## config.mk

```make
export PLATFORM = ihp-sg13g2
export DESIGN_NAME = reaction_timer
export DESIGN_NICKNAME = d
export VERILOG_FILES = /design/src/rtl/reaction_timer.sv
export SDC_FILE = /design/constraint.sdc
export NUM_CORES = 1
export LEC_CHECK = 0
export ABC_AREA = 0
export BUFFER_PORTS_ARGS = -buffer_cell sg13g2_buf_2
export CORE_ASPECT_RATIO = 1.25
export CORE_MARGIN = 25
export CORE_UTILIZATION = 44
export CTS_BUF_LIST = sg13g2_buf_4 sg13g2_buf_8
export CTS_CLUSTER_DIAMETER = 150
export DETAILED_ROUTE_END_ITERATION = 8
export PLACE_DENSITY = 0.7
export SYNTH_ARGS = -nofsm -noshare
export SYNTH_HDL_FRONTEND = slang
export SYNTH_SLANG_ARGS = --single-unit
```

## constraint.sdc

```tcl
create_clock -name CLOCK_50 -period 1.4 [get_ports CLOCK_50]
set_input_delay 0.28 -clock CLOCK_50 [delete_from_list [all_inputs] [get_ports CLOCK_50]]
set_output_delay 0.28 -clock CLOCK_50 [all_outputs]
set_load 0.02 [all_outputs]
```

## src/rtl/reaction_timer.sv

```systemverilog
// Reaction timer: debounced key, light-sequence FSM, ms counter with saturation at MAX_MS.
// Optional BEST_TIME_EN macro adds a best_ms output tracking the fastest non-jump reaction.
//
// state  | meaning
// IDLE   | waiting for the first arm after reset
// ARMED  | lights sequence running; a press here is a jump start
// TIMING | lights out, counting ms until press or MAX_MS
// DONE   | result latched, held until next arm
// JUMP   | jump start latched, held until next arm
module reaction_timer #(
  parameter int unsigned MAX_MS = 9999,
  parameter int unsigned DEB_MS = 3
) (
  input  logic        CLOCK_50,
  input  logic        RST_N,
  input  logic        tick_ms,
  input  logic        arm,
  input  logic        lights_out,
  input  logic        key_n,
  output logic [13:0] react_ms,
  output logic        valid,
  output logic        jump,
  output logic        busy
`ifdef BEST_TIME_EN
  ,
  output logic [13:0] best_ms
`endif
);

  localparam int unsigned DW = (DEB_MS < 2) ? 1 : $clog2(DEB_MS + 1);
  localparam logic [DW-1:0] DEB_FULL = DW'(DEB_MS);
  localparam logic [DW-1:0] DEB_LAST = DW'(DEB_MS - 1);
  localparam logic [13:0]   MAX_V    = 14'(MAX_MS);

  typedef enum logic [2:0] {
    IDLE   = 3'd0,
    ARMED  = 3'd1,
    TIMING = 3'd2,
    DONE   = 3'd3,
    JUMP   = 3'd4
  } state_t;

  state_t        state_q, state_d;
  logic          key_s1_q, key_s1_d;
  logic          key_s2_q, key_s2_d;
  logic [DW-1:0] deb_q, deb_d;
  logic [13:0]   count_q, count_d;
  logic [13:0]   react_q, react_d;
  logic          valid_q, valid_d;
  logic          jump_q, jump_d;
  logic          press_evt;
  logic [13:0]   count_inc;
`ifdef BEST_TIME_EN
  logic [13:0]   best_q, best_d;
`endif

  // Debounce: counter saturates at DEB_MS, which also blocks re-triggering until release.
  always_comb begin
    key_s1_d  = key_n;
    key_s2_d  = key_s1_q;
    deb_d     = deb_q;
    press_evt = 1'b0;
    if (key_s2_q) begin
      deb_d = '0;
    end else if (tick_ms && (deb_q != DEB_FULL)) begin
      deb_d     = deb_q + 1'b1;
      press_evt = (deb_q == DEB_LAST);
    end
  end

  always_comb begin
    state_d   = state_q;
    count_d   = count_q;
    react_d   = react_q;
    valid_d   = 1'b0;
    jump_d    = jump_q;
    count_inc = count_q + 14'd1;
`ifdef BEST_TIME_EN
    best_d    = best_q;
`endif
    if (arm) begin
      state_d = ARMED;
      jump_d  = 1'b0;
      count_d = '0;
    end else begin
      case (state_q)
        ARMED: begin
          if (press_evt) begin
            state_d = JUMP;
            jump_d  = 1'b1;
            valid_d = 1'b1;
          end else if (lights_out) begin
            state_d = TIMING;
            count_d = '0;
          end
        end
        TIMING: begin
          // A press on the same tick reports the count before that tick.
          if (press_evt) begin
            state_d = DONE;
            react_d = count_q;
            valid_d = 1'b1;
`ifdef BEST_TIME_EN
            if (count_q < best_q) best_d = count_q;
`endif
          end else if (tick_ms) begin
            count_d = count_inc;
            if (count_inc >= MAX_V) begin
              state_d = DONE;
              react_d = MAX_V;
              valid_d = 1'b1;
            end
          end
        end
        default: ;
      endcase
    end
  end

  always_ff @(posedge CLOCK_50 or negedge RST_N) begin
    if (!RST_N) begin
      state_q  <= IDLE;
      key_s1_q <= 1'b1;
      key_s2_q <= 1'b1;
      deb_q    <= '0;
      count_q  <= '0;
      react_q  <= '0;
      valid_q  <= 1'b0;
      jump_q   <= 1'b0;
`ifdef BEST_TIME_EN
      best_q   <= MAX_V;
`endif
    end else begin
      state_q  <= state_d;
      key_s1_q <= key_s1_d;
      key_s2_q <= key_s2_d;
      deb_q    <= deb_d;
      count_q  <= count_d;
      react_q  <= react_d;
      valid_q  <= valid_d;
      jump_q   <= jump_d;
`ifdef BEST_TIME_EN
      best_q   <= best_d;
`endif
    end
  end

  assign react_ms = react_q;
  assign valid    = valid_q;
  assign jump     = jump_q;
  assign busy     = (state_q == ARMED) || (state_q == TIMING);
`ifdef BEST_TIME_EN
  assign best_ms  = best_q;
`endif

endmodule

```

# After elaboration in Yosys (flattened, before gate mapping)
# Cells that the tools add are included.
word_totals:
  reg_bits: 37
  input_bits: 6
  out_inout_bits: 17
  word_cells: 64
op_classes:
  n_addsub: 2
  magnitude_cmp: 1
  eq_ne: 11
  mux: 29
  bitwise: 1
  reduce_logical: 12
op_table:
  columns: ["operator", "n"]
  rows:
  - ["$mux W14", 8]
  - ["$pmux W14 S2", 1]
  - ["$mux W3", 6]
  - ["$add A14 B1 Y14 const B", 1]
  - ["$ge A14 B14 Y1 const B", 1]
  - ["$ne A3 B3 Y1 const B", 4]
  - ["$ne A4 B4 Y1 const B", 3]
  - ["$mux W1", 10]
  - ["$reduce_bool A2 Y1", 5]
  - ["$reduce_and A4 Y1", 2]
  - ["$pmux W3 S2", 1]
  - ["$reduce_and A5 Y1", 1]
  - ["$mux W2", 2]
  - ["$eq A3 B1 Y1 const B", 1]
  - ["$eq A3 B2 Y1 const B", 1]
  - ["$reduce_bool A3 Y1", 1]
  - ["$add A2 B1 Y2 const B", 1]
  - ["$eq A2 B2 Y1 const B", 1]
  - ["$ne A2 B2 Y1 const B", 1]
  - ["$pmux W1 S2", 1]
  - ["$reduce_and A2 Y1", 1]
  - ["$logic_and A1 B1 Y1", 1]
  - ["$logic_or A1 B1 Y1", 1]
  - ["$not A1 Y1", 1]

# Depth between registers and ports, before layout
# Gate-level depths: netlist of the first run.
depth:
  depth_word: 7
  ltp_mapped: 7
  ltp_nobuf: 5

# Worst setup path after synthesis of the first run
# OpenSTA, ideal clock, no wires.
synth_timing:
  kind: "input-to-reg"
  start: "in arm"
  end: "reg react_q[1], in the netlist react_ms[1]"
  setup_time_ns: 0.120
  arrival_time_ns: 1.285
  required_time_ns: 1.280
  path_slack_ns: -0.004
  cell_stages: 6
  n_path_buf: 2
  cell_sequence: "buf_1 or2_1 nor4_1 buf_1 mux2_1 or2_1"
synth_between:
  elab_chain_cells: 2
synth_lines:
  columns: ["element", "line", "rtl"]
  rows:
  - ["from (decl)", "17", "input logic arm,"]
  - ["$not A1 Y1 (no source line)", null, null]
  - ["$reduce_and A4 Y1 (no source line)", null, null]
  - ["to (signal assigned)", "139", "react_q <= react_d;"]
  - ["to (decl)", "48", "logic [13:0] react_q, react_d;"]
# Every way passes these cells.
# A chain may end at the register's enable or synchronous reset.

# Final worst setup path of the first run
layout_timing:
  start: "reg count_q[1]"
  end: "reg react_q[10], in the netlist react_ms[10]"
layout_between:
  elab_chain_cells: 4
layout_lines:
  columns: ["element", "line", "rtl"]
  rows:
  - ["from (decl)", "47", "logic [13:0] count_q, count_d;"]
  - ["from (signal assigned)", "138", "count_q <= count_d;"]
  - ["$add A14 B1 Y14", "77", "count_inc = count_q + 14'd1;"]
  - ["$ge A14 B14 Y1", "108", "if (count_inc >= MAX_V) begin"]
  - ["$reduce_bool A2 Y1 (no source line)", null, null]
  - ["$reduce_and A4 Y1 (no source line)", null, null]
# Every way passes these cells.

==> run_results.csv, run 1 <==
group,metric,value,unit
run_status,status,"complete, no violations",
global_routing,grt_pass1_wl,9.99,mm
clock_network,clockBufferDepth,2,
worst_setup_path,endpoint_kind,"flop",
flow_run,cap_violations,0,
hold_path,hold_class,"in2reg",
logic_synthesis,synthCells,206,
worst_setup_path,arrival,1.39,ns
floorplanning,die_h,149,um
finish,fill_cells,431,
worst_setup_path,cp.depth,6,
worst_setup_path,r2r-start,"count_q[1]",
worst_setup_path,worst-endpoint-required,1.51,ns
clock_network,clk_latency,0.23,ns
logic_synthesis,synth_commonest_cells,"dfrbpq_1 (37), o21ai_1 (24), nor2_1 (23)",
floorplanning,pin_count,23,
logic_synthesis,syn_area,3460,um2
logic_synthesis,yosysTopAreaCellShare,0.524,
worst_setup_path,ff2ff_path_depth,6,
timing,drv_fanout,0,
clock_network,cts_buffers,9,
place,placed_cells,253,
timing,hold_viol,0,
hold_path,worstHoldStart,"key_n",
worst_setup_path,critPathMaxFanout,6,
worst_setup_path,slowest_stage,"dfrbpq_2",
timing,min_period,1.28,ns
detailed_routing,drc,0,
global_routing,grt_antenna_before_repair,0,
place,io_buffer_count,22,
detailed_routing,routedWlPerCell,23.6,um
floorplanning,initial_core_util,0.465,
global_routing,grt-ovfl-total,0,
place,gp_congestion,0.455,
detailed_routing,drtAntennaViolNets,0,
global_routing,grt_pass1_vias,1584,
finish,num-nets-final,271,
timing,slew_viol_final,0,
logic_synthesis,synth_area_leader_cell,"dfrbpq_1",
detailed_routing,first_iter_violations,135,
place,dp_hpwl,4.86,mm
power,p_seq_frac,0.711,
timing,setup_viol,0,
floorplanning,die_w,129,um
logic_synthesis,synth-seq-cells,37,
timing,slew_headroom,0.904,
power,ir_worst_vdd,5.36,mV
timing,max_freq,0.784,GHz
finish,postLayoutCoreUtil,0.534,
floorplanning,dieArea,19300,um2
worst_setup_path,cp_slowest_stage_delay,0.22,ns
worst_setup_path,r2r_end,"react_ms[10]",
global_routing,grt_max_degree,9,
power,internal-power,1.73,mW
power,p_sw_frac,0.156,
power,p_sw,0.320,mW
power,power_density,516,nW/um2
hold_path,whs_endpoint,"key_s1_q",
worst_setup_path,cp_cell_sequence,"nand4_1, nor2_2, nand4_1, a221oi_1, buf_2, or2_1",
power,clkPwrFrac,0.237,
worst_setup_path,cp_top_family,"simple AND/OR/NAND/NOR gates",
hold_path,hold_path_depth,2,
clock_network,cts-htree-levels,3,
finish,n_antenna_cell,0,
logic_synthesis,syn_nets,212,
finish,synthToLayoutAreaGrowth,15.0,%
worst_setup_path,critical_path_class,"reg2reg",
logic_synthesis,yosysSeqAreaShare,0.524,
worst_setup_path,path_buf_inv,1,
logic_synthesis,syn_area_per_cell,16.8,um2
global_routing,track_usage,0.0480,
logic_synthesis,synth_ff_type,"dfrbpq_1",
finish,stdcell_count,266,
floorplanning,core,7440,um2
worst_setup_path,r2r_setup_slack,0.12,ns
worst_setup_path,cp-start-kind,"flop",
detailed_routing,num_vias,1667,
detailed_routing,via_per_inst,6.27,
power,pwr-share-comb,0.052,
clock_network,clock_sinks,37,
logic_synthesis,synth_cell_types,26,
logic_synthesis,yosysMostFrequentCell,"dfrbpq_1",
logic_synthesis,ys_warn_count,1,
floorplanning,tap_cells,0,
power,power,2.05,mW
detailed_routing,wirelength,6.29,mm
logic_synthesis,synth.area.top_cells,"dfrbpq_1 (52%), o21ai_1 (6.3%), nor2_1 (4.8%)",
timing,setup-tns-final,0,ns
power,p_leak,231,nW
worst_setup_path,cp_common_cell,"nand4_1",
timing,clock_skew,0.00547,ns
detailed_routing,dr.pass1.iters,4,
floorplanning,num_rows,25,
timing,worst_pin_slew,0.240,ns
clock_network,clk_pin_slew_worst_paths,0.04,ns
clock_network,cts-hold-fix-buffers,0,
timing,timing.final.crit_share,0.912,
timing,grt_setup_unrepaired,"false",
clock_network,cts_root_buffer,"buf_4",
clock_network,cts_tree,"done",
finish,drive_above_1_share,0.147,
-- routing by layer --
layer	wire length, um	GRT usage	vias to the layer above
Metal1	-	-	875
Metal2	3420	0.126	755
Metal3	2680	0.0714	37
Metal4	179	0	0
Metal5	0	0	-
-- registers in the layout, indices dropped and copies added (netlist names) --
signal	count
deb_q	2
react_ms	14
count_q	14
jump	1
key_s1_q	1
state_q	3
valid	1
key_s2_q	1
-- per-stage QoR --
stage / area, um2 / worst slack [ns] / hold slack, ns
floorplan: 3460 / 0.0423 / 0.184
global placement: 3810 / 0.0491 / 0.186
detailed placement: 3810 / 0.0389 / 0.189
CTS: 3960 / 0.0201 / 0.150
global route: 3980 / 0.00712 / 0.133
finish: 3980 / 0.124 / 0.158
-- cell usage in the layout (no fill, tap or decap), types with 2 or more instances in the layout --
master | synthesis | layout
dfrbpq_1 | 37 | 36
buf_1 | 6 | 30
buf_2 | 1 | 26
o21ai_1 | 24 | 24
nor2_1 | 23 | 23
a21oi_1 | 17 | 17
or2_1 | 14 | 14
nand2_1 | 12 | 12
buf_4 | 0 | 10
nor2b_1 | 9 | 9
nand3_1 | 8 | 8
inv_1 | 4 | 7
nand2b_1 | 7 | 7
mux2_1 | 7 | 7
a21o_1 | 6 | 6
nand3b_1 | 5 | 5
and3_1 | 4 | 4
nor3_1 | 4 | 4
nand4_1 | 4 | 4
a221oi_1 | 4 | 4
nor4_1 | 2 | 2
or3_1 | 2 | 2
-- timing repair --
action                                  in CTS  in global routing
endpoints found under the setup margin       0                 14
gates resized for setup                      0                  3
setup buffers                                0                  1
-- power by group through the flow --
stage | logic (mW) | registers [mW] | clock network [mW]
after global routing | 0.121 | 1.46 | 0.541
final | 0.107 | 1.46 | 0.485
after CTS | 0.107 | 1.46 | 0.500
after global placement | 0.106 | 1.48 | 0
after floorplan | 0.0607 | 1.47 | 0
after detailed placement | 0.106 | 1.48 | 0
-- how the worst max path moves through the flow --
stage                      from           end  slack, ns
floorplan            count_q[0]  react_ms[10]       0.04
global placement    count_q[10]   react_ms[9]       0.05
detailed placement  count_q[10]   react_ms[9]       0.04
CTS                 count_q[10]   react_ms[3]       0.02
global route         state_q[0]   react_ms[7]      0.007
finish               count_q[1]  react_ms[10]       0.12
-- logic make-up after synthesis --
logic type | synth area share
AOI/OAI and AO/OA | 0.146
buffers and inverters | 0.0352
DFF | 0.524
and+or+nand+nor | 0.258
muxes | 0.0367
-- cell type report --
type	count	area [um2]	area share
flip-flops and latches	37	1810	0.456
multi-input cells	156	1520	0.383
repair buffers	57	468	0.118
clock buffers	9	131	0.0329
inverters	4	21.8	0.00548
clock inverters	3	16.3	0.00411
Note: power is estimated with default switching activity, not from simulation.
==> inputs of run 2 (changes only) <==
==> constraint.sdc (replaced) <==
create_clock -name CLOCK_50 -period 1.4 [get_ports CLOCK_50]
set_input_delay 0.07 -clock CLOCK_50 [delete_from_list [all_inputs] [get_ports CLOCK_50]]
set_output_delay 0.07 -clock CLOCK_50 [all_outputs]
set_load 0.02 [all_outputs]
==> run_results.csv, run 2 (synthesis gave the netlist of run 1 again) <==
group,metric,value,unit
run_status,status,"complete, no violations",
floorplanning,tap_cells,0,
timing,drv_fanout,0,
timing,clock_skew,0.00353,ns
global_routing,track_usage,0.0482,
finish,regArea,1810,um2
clock_network,clk_latency,0.22,ns
timing,timing.final.crit_share,0.912,
timing,setup-tns-final,0,ns
floorplanning,die_w,129,um
floorplanning,num_rows,25,
worst_setup_path,r2r_setup_slack,0.12,ns
finish,final_common_cell,"dfrbpq_1",
clock_network,cts_buffers,9,
finish,fill_cells,428,
power,power_density,512,nW/um2
worst_setup_path,arrival,1.38,ns
detailed_routing,routedWlPerCell,24.1,um
global_routing,grt-ovfl-total,0,
hold_path,worstHoldStart,"arm",
place,placed_cells,249,
global_routing,grt_antenna_before_repair,0,
detailed_routing,via_per_inst,6.26,
timing,hold_viol,0,
floorplanning,initial_core_util,0.465,
detailed_routing,drc,0,
clock_network,clock_sinks,37,
floorplanning,die_h,149,um
worst_setup_path,worst-endpoint-required,1.51,ns
power,ir_worst_vdd,5.37,mV
timing,worst_pin_slew,0.222,ns
detailed_routing,metal4_length,163,um
detailed_routing,route.metal3.wl,2.78,mm
flow_run,cap_violations,0,
clock_network,cts-htree-levels,3,
place,gp_congestion,0.452,
clock_network,clk_pin_slew_worst_paths,0.04,ns
detailed_routing,first_iter_violations,138,
timing,grt_setup_unrepaired,"false",
finish,layout_common_cells,"dfrbpq_1 (37), buf_2 (25), o21ai_1 (24), buf_1 (24), nor2_1 (23)",
finish,multi_input_area,1520,um2
hold_path,hold_path_depth,2,
clock_network,postCtsSetupRepairBufs,0,
finish,drive_above_1_share,0.149,
power,p_leak,232,nW
global_routing,grt_pass1_wl,10.1,mm
finish,synthToLayoutAreaGrowth,15.5,%
detailed_routing,num_vias,1641,
worst_setup_path,ff2ff_path_depth,6,
finish,n_antenna_cell,0,
hold_path,hold_class,"in2reg",
timing,max_freq,0.783,GHz
detailed_routing,wl_metal2,3.36,mm
place,dp_hpwl,4.85,mm
global_routing,grt_max_degree,9,
worst_setup_path,critical_path_class,"reg2reg",
worst_setup_path,r2r_end,"react_ms[8]",
finish,num-nets-final,267,
clock_network,cts_root_buffer,"buf_4",
clock_network,cts_tree,"done",
worst_setup_path,endpoint_kind,"flop",
timing,slew_headroom,0.912,
finish,postLayoutCoreUtil,0.537,
detailed_routing,wirelength,6.32,mm
timing,min_period,1.28,ns
global_routing,grt_pass1_vias,1631,
detailed_routing,dr.pass1.iters,4,
worst_setup_path,critPathMaxFanout,8,
hold_path,whs_endpoint,"jump",
clock_network,clockBufferDepth,2,
detailed_routing,drtAntennaViolNets,0,
timing,setup_viol,0,
floorplanning,core,7440,um2
worst_setup_path,cp-start-kind,"flop",
timing,slew_viol_final,0,
place,io_buffer_count,22,
finish,stdcell_count,262,
floorplanning,dieArea,19300,um2
floorplanning,pin_count,23,
worst_setup_path,r2r-start,"count_q[9]",
==> run 2: changes by cell type in the layout (fill, tap and decap cells not counted), sizes merged <==
cell and change:
dlygate4sd3 +1, buf -5
==> run 2: how the worst max path moves through the flow <==
stage                   end  cells past startpoint        from
2_1_floorplan  react_ms[10]                      7  count_q[0]
3_3_place_gp    react_ms[8]                      6  count_q[9]
3_5_place_dp    react_ms[8]                      6  count_q[9]
4_1_cts         react_ms[8]                      6  count_q[9]
5_1_grt         react_ms[3]                      6  count_q[9]
6_report        react_ms[8]                      6  count_q[9]
==> run 2: area by class of cell <==
cell class,count,share of cell area
timing repair buffer,53,0.122
clock buffer,9,0.0327
clock inverter,3,0.00409
sequential,37,0.454
multi-input combinational,156,0.382
inverter,4,0.00545
==> run 2: routing by layer <==
layer	GRT usage	share of wire	vias to the layer above
Metal1	-	-	863
Metal2	0.123	0.53	743
Metal3	0.0747	0.44	33
Metal4	0	0.026	2
Metal5	0	0.0021	-
==> run 2: critical path: stages (launching register included) <==
cell	delay, ns
dfrbpq_1	0.22
nand3_1	0.18
nor2_1	0.13
nand4_1	0.16
a221oi_1	0.21
buf_2	0.17
or2_1	0.10
==> run 2: where the power goes <==
part	switching, mW	total, mW	internal, mW
sequential	0.0117	1.46	1.45
combinational	0.0662	0.109	0.0426
clock	0.235	0.477	0.242
==> run 2: through the flow <==
stage          setup WS [ns]  hold WS, ns  power, mW  area, um2
2_1_floorplan         0.0423        0.121       1.54       3460
3_3_place_gp           0.117        0.179       1.58       3830
3_5_place_dp          0.0586        0.178       1.58       3830
4_1_cts               0.0500       0.0171       2.06       3990
5_1_grt              0.00983       0.0149       2.11       3990
6_report               0.123       0.0309       2.04       3990
==> run 2: what timing repair did <==
| action | 4_1_cts | 5_1_grt |
|---|---|---|
| resized for setup | 0 | 2 |
| setup endpoints to repair | 0 | 14 |
| hold buffers | 1 | 0 |
| hold endpoints to repair | 1 | 0 |
==> inputs of run 3 (changes only) <==
--- a/config.mk
+++ b/config.mk
@@ -7,13 +7,15 @@
 export LEC_CHECK = 0
 export ABC_AREA = 0
 export BUFFER_PORTS_ARGS = -buffer_cell sg13g2_buf_2
+export CELL_PAD_IN_SITES_DETAIL_PLACEMENT = 1
+export CELL_PAD_IN_SITES_GLOBAL_PLACEMENT = 1
 export CORE_ASPECT_RATIO = 1.25
 export CORE_MARGIN = 25
-export CORE_UTILIZATION = 44
+export CORE_UTILIZATION = 43
 export CTS_BUF_LIST = sg13g2_buf_4 sg13g2_buf_8
 export CTS_CLUSTER_DIAMETER = 150
 export DETAILED_ROUTE_END_ITERATION = 8
-export PLACE_DENSITY = 0.7
+export PLACE_DENSITY = 0.82
 export SYNTH_ARGS = -nofsm -noshare
 export SYNTH_HDL_FRONTEND = slang
 export SYNTH_SLANG_ARGS = --single-unit
==> run_results.csv, run 3 (synthesis gave the netlist of run 1 again) <==
group,metric,value,unit
run_status,status,"complete, no violations",
detailed_routing,drc,0,
detailed_routing,route.metal3.wl,2.83,mm
clock_network,clockBufferDepth,2,
timing,worst_pin_slew,0.239,ns
finish,synthToLayoutAreaGrowth,15.4,%
timing,max_freq,0.751,GHz
finish,layout_common_cells,"dfrbpq_1 (35), buf_2 (31), o21ai_1 (24)",
power,p_leak,233,nW
floorplanning,num_rows,26,
detailed_routing,wirelength,7.15,mm
worst_setup_path,worst-endpoint-required,1.51,ns
hold_path,whs_endpoint,"state_q[1]",
flow_run,cap_violations,0,
place,io_buffer_count,22,
timing,slew_headroom,0.905,
floorplanning,core,7830,um2
clock_network,cts-htree-levels,3,
detailed_routing,num_vias,1649,
clock_network,cts_buffers,9,
finish,num-nets-final,268,
clock_network,clock_sinks,37,
clock_network,cts_tree,"done",
timing,min_period,1.33,ns
floorplanning,initial_core_util,0.442,
worst_setup_path,critical_path_class,"reg2reg",
global_routing,grt_antenna_before_repair,0,
floorplanning,pin_count,23,
timing,setup-tns-final,0,ns
finish,fill_cells,544,
worst_setup_path,critPathMaxFanout,8,
worst_setup_path,r2r-start,"count_q[5]",
timing,timing.final.crit_share,0.951,
timing,hold_viol,0,
detailed_routing,dr.pass1.iters,4,
timing,drv_fanout,0,
worst_setup_path,cp-start-kind,"flop",
floorplanning,die_h,150,um
power,power_density,516,nW/um2
floorplanning,dieArea,19600,um2
place,dp_hpwl,5.46,mm
clock_network,clk_latency,0.23,ns
timing,slew_viol_final,0,
hold_path,hold_path_depth,2,
place,place_ws,0.0436,ns
hold_path,worstHoldStart,"arm",
global_routing,grt-ovfl-total,0,
clock_network,cts_root_buffer,"buf_4",
worst_setup_path,endpoint_kind,"flop",
detailed_routing,metal4_length,297,um
global_routing,grt_max_degree,9,
clock_network,clk_pin_slew_worst_paths,0.04,ns
worst_setup_path,r2r_end,"react_ms[0]",
power,ir_worst_vdd,2.91,mV
timing,final.setup.worst_slack,0.0688,ns
timing,setup_viol,0,
worst_setup_path,arrival,1.44,ns
hold_path,hold_class,"in2reg",
finish,drive_above_1_share,0.179,
detailed_routing,wl_metal2,4.02,mm
global_routing,grt_pass1_wl,11.4,mm
detailed_routing,routedWlPerCell,27.2,um
detailed_routing,via_per_inst,6.27,
finish,n_antenna_cell,0,
floorplanning,die_w,130,um
worst_setup_path,ff2ff_path_depth,7,
detailed_routing,drtAntennaViolNets,0,
timing,clock_skew,0.00441,ns
global_routing,track_usage,0.0532,
global_routing,grt_pass1_vias,1734,
finish,final_common_cell,"dfrbpq_1",
place,gp_congestion,0.460,
worst_setup_path,r2r_setup_slack,0.07,ns
timing,timing.hold.ws,0.0226,ns
floorplanning,tap_cells,0,
detailed_routing,first_iter_violations,94,
run 3: per-layer routing:
layer,vias to the layer above,part of all wire,track usage
Metal5,-,0,0
Metal4,0,0.042,0
Metal3,43,0.40,0.0737
Metal2,746,0.56,0.150
Metal1,860,-,-
run 3: through the flow:
stage	cells	power [mW]	instance area [um2]	util
2_1_floorplan	206	1.54	3460	-
3_3_place_gp	246	1.58	3780	0.482
6_report	263	2.06	3990	0.510
3_5_place_dp	246	1.59	3780	0.482
4_1_cts	259	2.07	3940	0.503
5_1_grt	263	2.14	3990	0.510
run 3: cell type report:
type / instances / area [um2] / area share
sequential: 37 / 1820 / 0.455
clock buffer: 9 / 131 / 0.0327
clock inverter: 3 / 16.3 / 0.00409
multi-input combinational: 156 / 1530 / 0.384
timing repair buffer: 54 / 474 / 0.119
inverter: 4 / 21.8 / 0.00546
run 3: repair_timing:
action,in CTS,in global routing
endpoints found under the hold margin,1,0
setup buffers,0,4
endpoints found under the setup margin,0,19
hold buffers,1,0
gates resized for setup,0,8
run 3: power breakdown:
group / switching, mW / total [mW] / internal [mW]
Clock: 0.242 / 0.484 / 0.242
Combinational: 0.0683 / 0.114 / 0.0454
Sequential: 0.0122 / 1.46 / 1.45
run 3: worst max path at each step:
stage	cells past startpoint	to	from
2_1_floorplan	7	react_ms[10]	count_q[0]
3_3_place_gp	6	react_ms[13]	count_q[4]
3_5_place_dp	6	react_ms[0]	count_q[4]
4_1_cts	6	react_ms[0]	count_q[4]
5_1_grt	7	react_ms[0]	count_q[4]
6_report	7	react_ms[0]	count_q[5]
run 3: worst max-delay path, stage by stage (launching register included):
cell	delay, ns
dfrbpq_1	0.24
nand4_1	0.15
buf_2	0.12
nor3_2	0.11
o21ai_1	0.13
a221oi_1	0.20
buf_2	0.16
or2_1	0.10
